<file path="config.mk">
export PLATFORM = asap7
export DESIGN_NAME = hs_muller_pipe
export DESIGN_NICKNAME = d
export VERILOG_FILES = /design/src/rtl/hs_pkg.sv /design/src/rtl/hs_stage.sv /design/src/rtl/hs_muller_pipe.sv
export SDC_FILE = /design/constraint.sdc
export NUM_CORES = 1
export LEC_CHECK = 0
export BUFFER_PORTS_ARGS = -buffer_cell BUFx2_ASAP7_75t_R
export CAP_MARGIN = 20
export CORE_ASPECT_RATIO = 1.25
export CORE_UTILIZATION = 45
export CORNER = WC
export CTS_CLUSTER_DIAMETER = 5
export CTS_CLUSTER_SIZE = 10
export DETAILED_ROUTE_END_ITERATION = 16
export PLACE_DENSITY = 0.67
export SKIP_LAST_GASP = 1
export SLEW_MARGIN = 0
export SYNTH_ARGS = -nofsm -noshare
export SYNTH_HDL_FRONTEND = slang
export SYNTH_SLANG_ARGS = --single-unit
</file>
<file path="constraint.sdc">
# times in ps, capacitances in fF
create_clock -name clk -period 693 [get_ports clk]
set_clock_uncertainty 10 [all_clocks]
set_input_delay 34.65 -clock clk [delete_from_list [all_inputs] [get_ports clk]]
set_output_delay 34.65 -clock clk [all_outputs]
set_load 0.5 [all_outputs]
</file>
<file path="src/rtl/hs_pkg.sv">
// Shared definitions for the Muller handshake pipeline: protocol selectors,
// the C-element next-state function and the occupancy counter width.
package hs_pkg;

   localparam int HS_4PHASE = 0;
   localparam int HS_2PHASE = 1;

   // Generalised C-element: the output follows the inputs when they agree
   // and holds its previous value otherwise.
   function automatic logic hs_celem(input logic go, input logic ack_n, input logic q);
      return (go & ack_n) | (go & q) | (ack_n & q);
   endfunction

   // Width needed to count 0..depth held tokens.
   function automatic int hs_occ_w(input int depth);
      return $clog2(depth + 1);
   endfunction

endpackage

</file>
<file path="src/rtl/hs_stage.sv">
// One pipeline stage: a C-element request register plus the bundled data
// register it latches on a request transition.
module hs_stage
   import hs_pkg::*;
#(
   parameter int WIDTH    = 8,
   parameter int PROTOCOL = HS_4PHASE
) (
   input  logic             clk,
   input  logic             rst,
   input  logic             go,
   input  logic             ack,
   input  logic [WIDTH-1:0] d_in,
   output logic             req,
   output logic [WIDTH-1:0] d_out,
   output logic             full
);

   logic             req_q, req_d;
   logic [WIDTH-1:0] data_q;
   logic             cap;

   // Next request state and the data-capture strobe. A 4-phase token only
   // arrives on the rising request; in 2-phase every transition is a token.
   always_comb begin
      req_d = hs_celem(go, ~ack, req_q);
      if (PROTOCOL == HS_2PHASE) cap = req_d ^ req_q;
      else                       cap = req_d & ~req_q;
   end

   // Request and data registers; reset discards any held token.
   always_ff @(posedge clk or posedge rst) begin
      if (rst) begin
         req_q  <= 1'b0;
         data_q <= '0;
      end else begin
         req_q <= req_d;
         if (cap) data_q <= d_in;
      end
   end

   assign req   = req_q;
   assign d_out = data_q;
   // Token held: request raised but not yet acknowledged downstream.
   assign full  = (PROTOCOL == HS_2PHASE) ? (req_q ^ ack) : (req_q & ~ack);

endmodule

</file>
<file path="src/rtl/hs_muller_pipe.sv">
// N-stage Muller pipeline elastic buffer with bundled data, occupancy count
// and a sticky monitor for producer/consumer handshake violations.
// DEPTH must be even and at least 2; capacity is DEPTH/2 tokens.
module hs_muller_pipe
   import hs_pkg::*;
#(
   parameter int WIDTH    = 8,
   parameter int DEPTH    = 4,
   parameter int PROTOCOL = HS_4PHASE
) (
   input  logic                        clk,
   input  logic                        rst,
   input  logic                        l_req,
   input  logic [WIDTH-1:0]            l_data,
   output logic                        l_ack,
   output logic                        r_req,
   output logic [WIDTH-1:0]            r_data,
   input  logic                        r_ack,
   output logic [DEPTH-1:0]            stage_full,
   output logic [hs_occ_w(DEPTH)-1:0]  occupancy,
   output logic                        protocol_err
);

   localparam int OCC_W = hs_occ_w(DEPTH);

   logic [DEPTH-1:0]            req, go, ack;
   logic [DEPTH-1:0][WIDTH-1:0] din, dq;

   for (genvar i = 0; i < DEPTH; i++) begin : g_stage
      if (i == 0) begin : g_first
         assign go[i]  = l_req;
         assign din[i] = l_data;
      end else begin : g_mid
         assign go[i]  = req[i-1];
         assign din[i] = dq[i-1];
      end
      if (i == DEPTH-1) begin : g_last
         assign ack[i] = r_ack;
      end else begin : g_inner
         assign ack[i] = req[i+1];
      end

      hs_stage #(.WIDTH(WIDTH), .PROTOCOL(PROTOCOL)) u_stage (
         .clk  (clk),
         .rst  (rst),
         .go   (go[i]),
         .ack  (ack[i]),
         .d_in (din[i]),
         .req  (req[i]),
         .d_out(dq[i]),
         .full (stage_full[i])
      );
   end

   assign l_ack  = req[0];
   assign r_req  = req[DEPTH-1];
   assign r_data = dq[DEPTH-1];

   // Popcount of held tokens.
   always_comb begin
      occupancy = '0;
      for (int i = 0; i < DEPTH; i++) occupancy = occupancy + OCC_W'(stage_full[i]);
   end

   logic lreq_q, rack_q, err_q, err_d;

   // An input edge is legal only if the handshake was pending in the cycle it
   // moved: the producer may toggle only when its last request is acked, the
   // consumer only when a request is outstanding (old ack differs from r_req).
   always_comb begin
      err_d = err_q;
      if ((l_req != lreq_q) && (lreq_q != l_ack)) err_d = 1'b1;
      if ((r_ack != rack_q) && (rack_q == r_req)) err_d = 1'b1;
   end

   // Previous-cycle environment inputs and the sticky error flag.
   always_ff @(posedge clk or posedge rst) begin
      if (rst) begin
         lreq_q <= 1'b0;
         rack_q <= 1'b0;
         err_q  <= 1'b0;
      end else begin
         lreq_q <= l_req;
         rack_q <= r_ack;
         err_q  <= err_d;
      end
   end

   assign protocol_err = err_q;

endmodule
</file>
<file path="asap7_excerpts/config.mk">
# Some lines of asap7/config.mk
# A value set with ?= is a default, which the design's own settings replace.
export DONT_USE_CELLS          = *x1p*_ASAP7* *xp*_ASAP7*
export DONT_USE_CELLS          += SDF* ICG*
export MIN_ROUTING_LAYER       ?= M2
export MIN_CLK_ROUTING_LAYER   ?= M4
export MAX_ROUTING_LAYER       ?= M7
</file>
<file path="asap7_excerpts/tech.lef">
# Some lines of asap7/lef/asap7_tech_1x_201209.lef
LAYER M1
  TYPE ROUTING ;
  DIRECTION VERTICAL ;
  PITCH 0.036 ;
  WIDTH 0.018 ;
END M1
LAYER M2
  TYPE ROUTING ;
  DIRECTION HORIZONTAL ;
  WIDTH 0.018 ;
  PITCH 0.045 0.036 ;
END M2
LAYER M3
  TYPE ROUTING ;
  DIRECTION VERTICAL ;
  PITCH 0.036 ;
  WIDTH 0.018 ;
END M3
LAYER M4
  TYPE ROUTING ;
  DIRECTION HORIZONTAL ;
  PITCH 0.048 ;
  WIDTH 0.024 ;
END M4
LAYER M5
  TYPE ROUTING ;
  DIRECTION VERTICAL ;
  PITCH 0.048 ;
  WIDTH 0.024 ;
END M5
LAYER M6
  TYPE ROUTING ;
  DIRECTION HORIZONTAL ;
  PITCH 0.064 ;
  WIDTH 0.032 ;
END M6
LAYER M7
  TYPE ROUTING ;
  DIRECTION VERTICAL ;
  PITCH 0.064 ;
  WIDTH 0.032 ;
  TYPE ROUTING ;
  DIRECTION VERTICAL ;
END M7
# Some lines of asap7/lef/asap7sc7p5t_28_R_1x_220121a.lef
SITE asap7sc7p5t
  CLASS CORE ;
  SIZE 0.054 BY 0.270 ;
END asap7sc7p5t
</file>
<file path="asap7_excerpts/setRC.tcl">
# Some lines of asap7/setRC.tcl
# Resistance in kohm and capacitance in fF, per um of wire. Final timing uses extracted values instead.
set_layer_rc -layer M2 -resistance 4.62311E-02 -capacitance 1.84542E-01
set_layer_rc -layer M3 -resistance 3.63251E-02 -capacitance 1.53955E-01
set_layer_rc -layer M4 -resistance 2.03083E-02 -capacitance 1.89434E-01
set_layer_rc -layer M5 -resistance 1.93005E-02 -capacitance 1.71593E-01
set_layer_rc -layer M6 -resistance 1.18619E-02 -capacitance 1.76146E-01
set_layer_rc -layer M7 -resistance 1.25311E-02 -capacitance 1.47030E-01
set_wire_rc -signal -resistance 3.23151E-02 -capacitance 1.73323E-01
set_wire_rc -clock -resistance 5.13971E-02 -capacitance 1.44549E-01
</file>
<file path="asap7_excerpts/cells.lib">
/* Excerpt of the cell library that the flow read, with its values unchanged. Cells: for some kinds
   of gate, the type with the most total area after synthesis (run 1). Some cells of the worst setup
   path after synthesis (run 1) are included. Some of that path's arcs have their delay table, with
   only the index points near the path's slews and loads. Further tables are examples, with their
   first few index points only. Units and nominal conditions, the same in each file, are given once.
   Everything else is left out. */
/* asap7/lib/NLDM/asap7sc7p5t_AO_RVT_SS_nldm_211120.lib.gz */
library (asap7sc7p5t_AO_RVT_SS_nldm_211120) {
  delay_model : table_lookup;
  capacitive_load_unit (1,ff);
  leakage_power_unit : "1pW";
  time_unit : "1ps";
  voltage_unit : "1V";
  nom_temperature : 100;
  nom_voltage : 0.63;
  operating_conditions (PVT_0P63V_100C) {
    process : 1;
    temperature : 100;
    voltage : 0.63;
  }
  cell (AOI21x1_ASAP7_75t_R) {
    area : 0.11664;
    leakage_power () {
      value : 1808.77;
    }
    pin (Y) {
      direction : output;
      function : "(!A1 * !B) + (!A2 * !B)";
    }
    pin (A1) {
      direction : input;
      capacitance : 1.02945;
    }
    pin (A2) {
      direction : input;
      capacitance : 0.885352;
    }
    pin (B) {
      direction : input;
      capacitance : 1.06635;
    }
  }
}
/* asap7/lib/NLDM/asap7sc7p5t_INVBUF_RVT_SS_nldm_220122.lib.gz */
library (asap7sc7p5t_INVBUF_RVT_SS_nldm_211120) {
  lu_table_template (delay_template_7x7_x1) {
    variable_1 : input_net_transition;
    variable_2 : total_output_net_capacitance;
  }
  cell (BUFx3_ASAP7_75t_R) {
    area : 0.08748;
    pin (Y) {
      direction : output;
      function : "A";
      timing () {
        related_pin : "A";
        timing_sense : positive_unate;
        timing_type : combinational;
        cell_rise (delay_template_7x7_x1) {
          index_1 ("10, 20");
          index_2 ("5.76, 11.52");
          values ( \
            "33.8478, 46.5008", \
            "37.5719, 50.2205" \
          );
        }
      }
    }
    pin (A) {
      direction : input;
      capacitance : 0.587707;
    }
  }
  cell (BUFx6f_ASAP7_75t_R) {
    area : 0.1458;
    pin (Y) {
      direction : output;
      function : "A";
      timing () {
        related_pin : "A";
        timing_sense : positive_unate;
        timing_type : combinational;
        cell_rise (delay_template_7x7_x1) {
          index_1 ("20, 40, 80");
          index_2 ("2.88, 5.76, 11.52, 23.04");
          values ( \
            "26.0903, 29.8465, 36.5101, 49.2132", \
            "32.6793, 36.4116, 43.1712, 55.8653", \
            "41.9632, 45.89, 52.7456, 65.4894" \
          );
        }
      }
    }
    pin (A) {
      direction : input;
      capacitance : 1.11924;
    }
  }
  cell (INVx2_ASAP7_75t_R) {
    area : 0.05832;
    pin (Y) {
      direction : output;
      function : "!A";
      timing () {
        related_pin : "A";
        timing_sense : negative_unate;
        timing_type : combinational;
        cell_rise (delay_template_7x7_x1) {
          index_1 ("40, 80");
          index_2 ("1.44, 2.88, 5.76, 11.52");
          values ( \
            "19.1038, 26.0429, 36.1645, 54.5015", \
            "25.2373, 34.8508, 49.1032, 69.9361" \
          );
        }
      }
    }
    pin (A) {
      direction : input;
      capacitance : 1.10936;
    }
  }
}
/* asap7/lib/NLDM/asap7sc7p5t_OA_RVT_SS_nldm_211120.lib.gz */
library (asap7sc7p5t_OA_RVT_SS_nldm_211120) {
  lu_table_template (delay_template_7x7_x1) {
    variable_1 : input_net_transition;
    variable_2 : total_output_net_capacitance;
  }
  cell (OA21x2_ASAP7_75t_R) {
    area : 0.10206;
    leakage_power () {
      value : 2495.68;
    }
    pin (Y) {
      direction : output;
      function : "(A1 * B) + (A2 * B)";
      timing () {
        related_pin : "A2";
        timing_sense : positive_unate;
        timing_type : combinational;
        cell_rise (delay_template_7x7_x1) {
          index_1 ("20, 40");
          index_2 ("1.44, 2.88, 5.76");
          values ( \
            "34.4244, 40.1702, 50.2731", \
            "40.7443, 46.4653, 56.5357" \
          );
        }
      }
    }
    pin (A1) {
      direction : input;
      capacitance : 0.513005;
    }
    pin (A2) {
      direction : input;
      capacitance : 0.542924;
    }
    pin (B) {
      direction : input;
      capacitance : 0.531608;
    }
  }
}
/* asap7/lib/NLDM/asap7sc7p5t_SEQ_RVT_SS_nldm_220123.lib */
library (asap7sc7p5t_SEQ_RVT_SS_nldm_220123) {
  lu_table_template (delay_template_7x7) {
    variable_1 : input_net_transition;
    variable_2 : total_output_net_capacitance;
  }
  power_lut_template (passive_power_template_7x1) {
    variable_1 : input_transition_time;
  }
  cell (DFFASRHQNx1_ASAP7_75t_R) {
    area : 0.37908;
    leakage_power () {
      value : 4004.39;
    }
    pin (QN) {
      direction : output;
      function : "IQN";
      timing () {
        related_pin : "CLK";
        timing_sense : non_unate;
        timing_type : rising_edge;
        cell_fall (delay_template_7x7) {
          index_1 ("5, 10");
          index_2 ("1.44, 2.88, 5.76, 11.52");
          values ( \
            "89.6984, 103.894, 124.444, 157.11", \
            "91.5516, 105.75, 126.286, 158.988" \
          );
        }
      }
    }
    pin (CLK) {
      direction : input;
      capacitance : 0.433982;
      internal_power () {
        when : "(!D * !RESETN * !SETN * !QN)";
        rise_power (passive_power_template_7x1) {
          index_1 ("5, 10, 20");
          values ( \
            "0.212268, 0.210696, 0.208206" \
          );
        }
      }
    }
    pin (D) {
      direction : input;
      capacitance : 0.527811;
    }
    pin (RESETN) {
      direction : input;
      capacitance : 0.704025;
    }
    pin (SETN) {
      direction : input;
      capacitance : 1.02641;
    }
    ff (IQN,IQNN) {
      clear : "!SETN";
      clocked_on : "CLK";
      next_state : "!D";
      preset : "!RESETN";
    }
  }
}
/* asap7/lib/NLDM/asap7sc7p5t_SIMPLE_RVT_SS_nldm_211120.lib.gz */
library (asap7sc7p5t_SIMPLE_RVT_SS_nldm_211120) {
  lu_table_template (delay_template_7x7_x1) {
    variable_1 : input_net_transition;
    variable_2 : total_output_net_capacitance;
  }
  cell (AND2x2_ASAP7_75t_R) {
    area : 0.08748;
    leakage_power () {
      value : 2258.46;
    }
    pin (Y) {
      direction : output;
      function : "(A * B)";
    }
    pin (A) {
      direction : input;
      capacitance : 0.447496;
    }
    pin (B) {
      direction : input;
      capacitance : 0.490388;
    }
  }
  cell (AND3x1_ASAP7_75t_R) {
    area : 0.08748;
    pin (Y) {
      direction : output;
      function : "(A * B * C)";
      timing () {
        related_pin : "B";
        timing_sense : positive_unate;
        timing_type : combinational;
        cell_rise (delay_template_7x7_x1) {
          index_1 ("20, 40, 80, 160");
          index_2 ("0.72, 1.44, 2.88");
          values ( \
            "37.3614, 43.2361, 53.491", \
            "42.0792, 47.922, 58.1606", \
            "49.7232, 55.8127, 66.2877", \
            "61.1258, 67.4347, 78.0918" \
          );
        }
      }
    }
    pin (A) {
      direction : input;
      capacitance : 0.548668;
    }
    pin (B) {
      direction : input;
      capacitance : 0.511133;
    }
    pin (C) {
      direction : input;
      capacitance : 0.510343;
    }
  }
  cell (NAND2x1_ASAP7_75t_R) {
    area : 0.08748;
    leakage_power () {
      value : 1019.9;
    }
    pin (Y) {
      direction : output;
      function : "(!A) + (!B)";
    }
    pin (A) {
      direction : input;
      capacitance : 0.924899;
    }
    pin (B) {
      direction : input;
      capacitance : 0.924444;
    }
  }
}
</file>
* Use of the excerpt's cells after synthesis (run 1)
** Instances and area
- DFFASRHQNx1 :: number 39, area 14.784 sq um
- AOI21x1 :: number 16, area 1.866 sq um
- AND2x2 :: number 20, area 1.750 sq um
- OA21x2 :: number 16, area 1.633 sq um
- NAND2x1 :: number 16, area 1.400 sq um
- AND3x1 :: number 5, area 0.437 sq um
- BUFx6f :: number 2, area 0.292 sq um
- BUFx3 :: number 2, area 0.175 sq um
- INVx2 :: number 3, area 0.175 sq um
- other types (12) :: number 40, area 3.091 sq um
- total :: number 159, area 25.602 sq um

* Worst setup path after synthesis (run 1), arc by arc
Ideal clock, no wire load.
** Start of the path
- Path type :: reg2reg
- Clock arrival at the launching flip-flop :: 0.0 ps
** Arc by arc
- DFFASRHQNx1 :: arc CLK->QN, edge in and out rise->fall, input slew 0.0 ps, load 4.20 fF, cell delay 111.4 ps
- INVx2 :: arc A->Y, edge in and out fall->rise, input slew 72.4 ps, load 3.09 fF, cell delay 34.2 ps
- AND3x1 :: arc B->Y, edge in and out rise->rise, input slew 41.2 ps, load 0.59 fF, cell delay 41.2 ps
- BUFx3 :: arc A->Y, edge in and out rise->rise, input slew 18.9 ps, load 6.67 fF, cell delay 39.1 ps
- BUFx6f :: arc A->Y, edge in and out rise->rise, input slew 37.6 ps, load 6.19 fF, cell delay 36.1 ps
- OA21x2 :: arc A2->Y, edge in and out rise->rise, input slew 21.5 ps, load 0.53 fF, cell delay 31.3 ps
** At the end point
- Arrival time :: 293.4 ps
- Required time :: 649.0 ps
- Path slack :: 355.6 ps

==> results.json, run 1 <==
{
  "drc": 0,
  "cts_tree": "done",
  "dieArea_um2": 91.25,
  "grt_max_degree": 40,
  "cp.required_ps": 648,
  "wire_per_inst_um": 1.143,
  "hold_viol": 0,
  "clk_latency_ps": 76,
  "vias": 1519,
  "postCtsResizedCells": 0,
  "die_h_um": 10.43,
  "synth_seq_area_share_pct": 57.74,
  "slew_viol_final": 0,
  "ys_ff_latch": 39,
  "worst_hold_slack_ps": 3.432,
  "synth_area_leaders": "DFFASRHQNx1, AOI21x1, AND2x2",
  "dp_cells": 273,
  "worst_pin_slew_ps": 247.6,
  "p_leak_nw": 281.2,
  "synth.avg_cell_area_um2": 0.1610,
  "dp_hpwl_um": 252,
  "finalPower_mw": 0.2096,
  "place_congestion": 0.4950,
  "startpoint_type": "flip-flop",
  "design_area_um2": 31.80,
  "slew_headroom_pct": 22.61,
  "grt_pass1_vias": 1498,
  "drt_iter0_drc": 51,
  "synth_area_leader_cell": "DFFASRHQNx1",
  "synth_commonest_cells": "DFFASRHQNx1, AND2x2, INVx1",
  "setup_ws_ps": 230.3,
  "htreeDepth": 2,
  "max_cap_viol_count": 0,
  "critPathMaxFanout": 6,
  "clkTransAtPathRegs_ps": 48,
  "cp-endpoint": "occupancy[0]",
  "crit_family": "flip-flops",
  "portBuffers": 28,
  "die_w_um": 8.746,
  "cts_setup_buffers": 0,
  "drive_gt1_share_pct": 42.08,
  "synth_cells": 159,
  "drtPass1Iterations": 3,
  "power_density_mw_per_mm2": 6590,
  "outcome": "finished clean",
  "crit_slowest_cell": "DFFASRHQNx1",
  "min_path_type": "primary input to async pin",
  "yosys_most_used_dff": "DFFASRHQNx1",
  "root_buffer": "BUFx2",
  "worst_ep_arrival_time_ps": 418,
  "viasPerCell": 5.063,
  "ant_nets": 0,
  "numCtsBuffers": 5,
  "grt_usage_pct": 5.094,
  "synthArstFlopShare_pct": 100.0,
  "area_growth_pct": 24.21,
  "clock-sinks": 39,
  "final_cells": 300,
  "critPathBufInv": 3,
  "ys_types": 21,
  "netlist.area_leader.share_pct": 57.74,
  "dp_slack_ps": 300.6,
  "wl_um": 343,
  "grt-ovfl-total": 0,
  "cts.path.max_buffers": 2,
  "postCtsHoldBufs": 20,
  "critPathLaunch": "g_stage[1].u_stage.req$_DFF_PP0_",
  "r2r_setup_slack_ps": 296,
  "core.rowCount": 30,
  "r2r_end": "g_stage[3].u_stage.d_out[5]$_DFFE_PP0P_",
  "syn_area_um2": 25.60,
  "setup_viol": 0,
  "crit_chain": "INVx2, AND2x2, OR2x2, FAx1, INVx1, BUFx2",
  "grt_pass1_wl_um": 598,
  "finish.utilization_pct": 58.63,
  "max_stage_delay_ps": 126,
  "path_depth": 6,
  "antenna_cells": 0,
  "core_um2": 54.24,
  "io_pins": 30,
  "setup_tns_ps": 0,
  "endpoint_kind": "primary output",
  "synth.most_common_cell": "DFFASRHQNx1",
  "min_period_ps": 462.7,
  "rsz0062_at_grt": "no",
  "finalCritPeriodShare_pct": 66.76,
  "worst-setup-path-type": "flip-flop to primary output",
  "rr_worst_depth": 3,
  "clock.fmax_mhz": 2161,
  "yosysWarningCount": 1,
  "vdd_ir_drop_max_v": 0.001119,
  "rr_startpoint": "g_stage[2].u_stage.req$_DFF_PP0_",
  "place_area_um2": 29.83,
  "start_util_pct": 47.20,
  "fin_nets": 254
}
cell type report:
| type | instances | area [um^2] |
|---|---|---|
| Sequential cell | 39 | 14.78 |
| Tap cell | 60 | 1.750 |
| Timing Repair Buffer | 49 | 3.572 |
| Inverter | 21 | 1.021 |
| Clock buffer | 6 | 0.4374 |
| Multi-Input combinational cell | 85 | 8.486 |
| Tie cell | 40 | 1.750 |
| Fill cell | 332 | 22.44 |
registers in the layout, indices dropped and copies added (netlist names):
register / count
rack_q: 1
protocol_err: 1
g_stage.u_stage.req: 4
g_stage.u_stage.d_out: 32
lreq_q: 1
power by group:
part	switching, mW	leakage, nW	total (mW)	internal (mW)
Sequential	0.0168	108	0.105	0.0877
Combinational	0.0374	168	0.0837	0.0461
Clock	0.0144	5.66	0.0213	0.00689
cells in the final DEF (no fill, tap or decap):
cell / instances
FAx1: 1
NOR2x1: 1
AOI21x1: 16
AND3x1: 5
TIEHIx1: 39
NAND2x1: 16
INVx4: 1
AO221x1: 1
MAJx2: 4
TIELOx1: 1
OR2x2: 1
INVx1: 16
AND2x2: 20
OR3x1: 4
OA21x2: 16
DFFASRHQNx1: 39
BUFx2: 55
INVx2: 4
cells by family after synthesis:
kind of cell | after synthesis | synth area share, %
and+or+nand+nor | 47 | 16.06
DFF | 39 | 57.74
AOI/OAI and AO/OA | 33 | 14.24
buffers and inverters | 33 | 8.770
adders and majority gates | 5 | 2.847
other | 2 | 0.3417
worst reg2reg max path, stage delays in order, from the launching register on:
cell         delay (ps)
DFFASRHQNx1         132
INVx2                39
AND3x1              122
OA21x2               67
metal layers:
layer,vias up,track usage [%],wire [um]
M1,609,-,-
M3,57,10.60,175
M2,829,9.379,121
M4,24,2.613,28
M7,-,0,0
M6,0,0,0
M5,0,2.454,17
worst min-delay path by stage:
stage	startpoint	end
6_report	rst	protocol_err$_DFFE_PP0P_
3_5_place_dp	l_req	lreq_q$_DFF_PP0_
2_1_floorplan	l_req	lreq_q$_DFF_PP0_
3_3_place_gp	l_req	lreq_q$_DFF_PP0_
4_1_cts	l_data[7]	g_stage[0].u_stage.d_out[7]$_DFFE_PP0P_
5_1_grt	r_ack	rack_q$_DFF_PP0_
Power figures use the tool's default switching activity.
==> inputs of run 2 (changes only) <==
- PLACE_DENSITY: 0.67 -> 0.69
- clock period: 693 -> 380 ps (I/O delays scaled with it)
==> results.json, run 2 (synthesis results as in run 1) <==
{
  "outcome": "complete, but fails checks",
  "violations": "setup timing",
  "m2_length_um": 119,
  "min_period_ps": 413.5,
  "setup_ws_ps": -33.53,
  "clkTransAtPathRegs_ps": 54,
  "mostFrequentLayoutCell": "BUFx2",
  "finalPower_mw": 0.3991,
  "drive_gt1_share_pct": 45.28,
  "drt_iter0_drc": 51,
  "design_area_um2": 32.92,
  "startpoint_type": "flip-flop",
  "setup_tns_ps": -43.01,
  "grt-ovfl-total": 0,
  "fin_nets": 266,
  "largest_reg_flops": 32,
  "grt_max_degree": 40,
  "dp_slack_ps": 30.95,
  "critPathMaxFanout": 4,
  "finalCritPeriodShare_pct": 108.8,
  "grt_pass1_vias": 1445,
  "drtPass1Iterations": 3,
  "worst_pin_slew_ps": 245.0,
  "worst-setup-path-type": "flip-flop to primary output",
  "p_clk_share_pct": 11.0,
  "clock-sinks": 39,
  "cellInternalPower_mw": 0.2686,
  "vdd_ir_drop_max_v": 0.002429,
  "area_growth_pct": 28.59,
  "p_comb_share_pct": 42.2,
  "die_h_um": 10.43,
  "endpoint_kind": "primary output",
  "place_area_um2": 30.03,
  "power_density_mw_per_mm2": 12120,
  "finish.utilization_pct": 60.70,
  "clock.fmax_mhz": 2418,
  "portBuffers": 28,
  "grt_pass1_wl_um": 570,
  "wl_m4_um": 29,
  "root_buffer": "BUFx2",
  "htreeDepth": 2,
  "p_seq_share_pct": 46.8,
  "slew_viol_final": 0,
  "wire_per_inst_um": 1.076,
  "ant_nets": 0,
  "switching_share_pct": 32.64,
  "slew_headroom_pct": 23.45,
  "worst_ep_arrival_time_ps": 385,
  "io_pins": 30,
  "cts.path.max_buffers": 2,
  "p_leak_nw": 300.0,
  "place_congestion": 0.4862,
  "max_cap_viol_count": 0,
  "netSwitchingPower_mw": 0.1303,
  "dr_wl_m3_um": 173,
  "numCtsBuffers": 5,
  "rsz0062_at_grt": "yes",
  "setup_viol": 2,
  "min_path_type": "primary input to flip-flop",
  "viasPerCell": 4.911,
  "core_um2": 54.24,
  "die_w_um": 8.746,
  "cts_tree": "done",
  "vias": 1542,
  "hold_viol": 0,
  "core.rowCount": 30,
  "clk_latency_ps": 78,
  "drc": 0,
  "dieArea_um2": 91.25,
  "wl_um": 338,
  "dp_hpwl_um": 238.1,
  "grt_usage_pct": 4.841,
  "antenna_cells": 0,
  "start_util_pct": 47.20,
  "cp.required_ps": 351,
  "final_cell_mix": "BUFx2, DFFASRHQNx1, TIEHIx1"
}
==> run 2: cell count changes in the layout (fill, tap and decap cells not counted) <==
cell | previous run | this run
BUFx2 | 55 | 64
BUFx3 | 0 | 2
BUFx6f | 0 | 1
INVx3 | 0 | 2
==> run 2: what timing repair did <==
action                                 CTS  global route
setup endpoints to repair                2             6
hold buffers                            23             0
pin swaps                                2             1
cloned                                   0             1
setup buffers                            7             1
endpoints found under the hold margin   52             0
gates resized for setup                  1             1
==> run 2: metal layers <==
| metal | vias to the layer above | share of wire [%] | track usage, % |
|---|---|---|---|
| M5 | 0 | 4.4 | 2.315 |
| M4 | 17 | 8.6 | 2.658 |
| M3 | 58 | 51 | 9.812 |
| M2 | 832 | 35 | 9.080 |
| M6 | 0 | 0 | 0 |
| M7 | - | 0 | 0 |
| M1 | 635 | - | - |
==> run 2: per-stage QoR <==
| step | instances | hold slack [ps] |
|---|---|---|
| final | 314 | 7.492 |
| after global routing | 314 | 0.6309 |
| after CTS | 313 | 4.417 |
| after detailed placement | 275 | 25.20 |
| after global placement | 275 | 24.57 |
| after floorplan | 197 | -9.857 |
==> run 2: area by class of cell <==
type	count	area, um^2
tie	40	1.750
tap	60	1.750
clock inverter	2	0.1458
multi-input combinational	85	8.486
inverter	21	1.021
fill	311	21.32
clock buffer	6	0.4374
timing repair buffer	61	4.549
sequential	39	14.78
==> run 2: final timing paths <==
path / start / endpoint / slack, ps / depth (start not counted)
min in group asynchronous: rst / g_stage[3].u_stage.req$_DFF_PP0_ / 9 / 3
setup / recovery: g_stage[1].u_stage.req$_DFF_PP0_ / occupancy[0] / -34 / 5
hold reg to reg: g_stage[1].u_stage.d_out[6]$_DFFE_PP0P_ / g_stage[1].u_stage.d_out[6]$_DFFE_PP0P_ / 70 / 1
setup reg to reg: g_stage[1].u_stage.req$_DFF_PP0_ / g_stage[0].u_stage.d_out[7]$_DFFE_PP0P_ / 16 / 6
max in group asynchronous: rst / g_stage[1].u_stage.d_out[7]$_DFFE_PP0P_ / 288 / 3
hold / removal: l_data[6] / g_stage[0].u_stage.d_out[6]$_DFFE_PP0P_ / 7 / 4
==> run 2: power groups by stage <==
stage                     logic [mW]  registers (mW)  clock network (mW)
final                          0.169           0.187              0.0437
after global routing           0.179           0.190              0.0475
after CTS                      0.169           0.188              0.0448
after detailed placement       0.152           0.194                   0
after global placement         0.151           0.194                   0
after floorplan                0.134           0.188                   0
==> run 2: worst max-delay path, cell delays in order, from the launching register on <==
cell         delay, ps
DFFASRHQNx1        120
AND2x2              45
OR2x2               38
FAx1                57
INVx1               18
BUFx2               27
==> inputs of run 3 (changes only) <==
- PLACE_DENSITY: 0.69 -> 0.67
- clock period: 380 -> 440 ps (I/O delays scaled with it)
==> results.json, run 3 (synthesis results as in run 1) <==
{
  "outcome": "finished clean",
  "place_area_um2": 29.98,
  "wl_m4_um": 22,
  "dr_wl_m3_um": 170,
  "hold_viol": 0,
  "setup_viol": 0,
  "drtPass1Iterations": 3,
  "cts_tree": "done",
  "grt_max_degree": 40,
  "setup_tns_ps": 0,
  "finalCritPeriodShare_pct": 96.03,
  "power_density_mw_per_mm2": 10790,
  "grt_pass1_wl_um": 600,
  "dp_hpwl_um": 241.5,
  "die_w_um": 8.746,
  "start_util_pct": 47.20,
  "vias": 1537,
  "fin_nets": 270,
  "die_h_um": 10.43,
  "largest_reg_flops": 32,
  "worst_pin_slew_ps": 251.9,
  "r2r_setup_slack_ps": 25,
  "numCtsBuffers": 5,
  "critPathMaxFanout": 3,
  "min_period_ps": 422.5,
  "crit_slowest_cell": "DFFASRHQNx1",
  "critPathBufInv": 3,
  "rr_worst_depth": 7,
  "htreeDepth": 2,
  "min_to": "g_stage[0].u_stage.d_out[3]$_DFFE_PP0P_",
  "worst_ep_arrival_time_ps": 391,
  "p_leak_nw": 306.5,
  "grt-ovfl-total": 0,
  "path_depth": 6,
  "rsz0062_at_grt": "no",
  "slew_viol_final": 0,
  "root_buffer": "BUFx2",
  "drt_iter0_drc": 13,
  "netSwitchingPower_mw": 0.1141,
  "final_cell_mix": "BUFx2, DFFASRHQNx1, TIEHIx1",
  "wl_um": 342,
  "io_pins": 30,
  "core_um2": 54.24,
  "design_area_um2": 33.40,
  "p_comb_share_pct": 41.7,
  "max_stage_delay_ps": 117,
  "holdPathStages": 4,
  "dieArea_um2": 91.25,
  "worst-setup-path-type": "flip-flop to primary output",
  "core.rowCount": 30,
  "cellInternalPower_mw": 0.2460,
  "grt_usage_pct": 5.063,
  "mostFrequentLayoutCell": "BUFx2",
  "crit_family": "flip-flops",
  "clk_latency_ps": 77,
  "rr_startpoint": "g_stage[1].u_stage.req$_DFF_PP0_",
  "r2r_end": "g_stage[0].u_stage.d_out[5]$_DFFE_PP0P_",
  "p_seq_share_pct": 45.0,
  "antenna_cells": 0,
  "final_cells": 318,
  "ant_nets": 0,
  "cp.required_ps": 408,
  "clock.fmax_mhz": 2367,
  "drive_gt1_share_pct": 46.12,
  "startpoint_type": "flip-flop",
  "grt_pass1_vias": 1402,
  "wire_per_inst_um": 1.075,
  "slew_headroom_pct": 21.28,
  "vdd_ir_drop_max_v": 0.002280,
  "cts.path.max_buffers": 2,
  "clock-sinks": 39,
  "min_path_type": "primary input to flip-flop",
  "place_congestion": 0.4822,
  "area_growth_pct": 30.47,
  "endpoint_kind": "primary output",
  "p_clk_share_pct": 13.4,
  "switching_share_pct": 31.65,
  "worstHoldStart": "l_data[3]",
  "portBuffers": 28,
  "max_cap_viol_count": 0,
  "clkTransAtPathRegs_ps": 53,
  "viasPerCell": 4.833,
  "dp_cells": 275,
  "drc": 0,
  "crit_chain": "INVx4, AND2x2, OR2x2, FAx1, INVx1, BUFx2",
  "m2_length_um": 133
}
run 3: cell type report:
| cell class | instances | area [um^2] |
|---|---|---|
| Sequential cell | 39 | 14.78 |
| Timing Repair Buffer | 65 | 4.739 |
| Tie cell | 40 | 1.750 |
| Clock inverter | 1 | 0.07290 |
| Multi-Input combinational cell | 85 | 8.544 |
| Fill cell | 321 | 20.83 |
| Inverter | 21 | 1.021 |
| Clock buffer | 7 | 0.7436 |
| Tap cell | 60 | 1.750 |
run 3: how the worst max path moves through the flow:
stage | to | slack [ps] | start
2_1_floorplan | g_stage[3].u_stage.d_out[0]$_DFFE_PP0P_ | 103 | g_stage[2].u_stage.req$_DFF_PP0_
3_3_place_gp | g_stage[0].u_stage.d_out[2]$_DFFE_PP0P_ | 76 | g_stage[1].u_stage.req$_DFF_PP0_
3_5_place_dp | g_stage[0].u_stage.d_out[2]$_DFFE_PP0P_ | 75 | g_stage[1].u_stage.req$_DFF_PP0_
4_1_cts | occupancy[0] | 0.4 | g_stage[0].u_stage.req$_DFF_PP0_
5_1_grt | occupancy[0] | 0.3 | g_stage[1].u_stage.req$_DFF_PP0_
6_report | occupancy[0] | 17 | g_stage[0].u_stage.req$_DFF_PP0_
run 3: per-layer routing:
metal / GRT usage (%) / vias up / share of wire [%]
M7: 0 / - / 0
M6: 0 / 0 / 0
M5: 2.083 / 0 / 4.4
M4: 2.432 / 21 / 6.4
M3: 9.949 / 54 / 50
M2: 10.50 / 819 / 39
M1: - / 643 / -
run 3: worst reg2reg max path: stages (launching register included):
cell and delay (ps):
DFFASRHQNx1 113, INVx2 21, BUFx2 31, BUFx2 37, OR3x1 45, BUFx2 63
NAND2x1 34, OA21x2 35
run 3: stage by stage:
stage	power [mW]	util [%]	hold WS, ps	setup slack [ps]
after CTS	0.3546	60.54	7.206	0.4092
after detailed placement	0.2990	55.27	27.29	74.81
after floorplan	0.2783	-	-6.857	102.6
final	0.3604	61.59	10.93	17.49
after global routing	0.3765	61.59	5.031	0.3434
after global placement	0.2980	55.27	27.15	75.52
run 3: timing repair:
| item | 4_1_cts | 5_1_grt |
|---|---|---|
| endpoints found under the hold margin | 52 | 0 |
| setup buffers | 5 | 7 |
| hold buffers | 23 | 0 |
| resized for setup | 0 | 1 |
| setup endpoints to repair | 1 | 1 |
| pin swaps | 0 | 3 |
| cloned | 0 | 0 |
run 3: power by group through the flow:
stage               sequential [mW]  combinational, mW  clock, mW
floorplan                     0.162              0.116          0
global placement              0.167              0.131          0
detailed placement            0.168              0.131          0
CTS                           0.164              0.142     0.0495
global route                  0.165              0.160     0.0515
finish                        0.162              0.150     0.0482
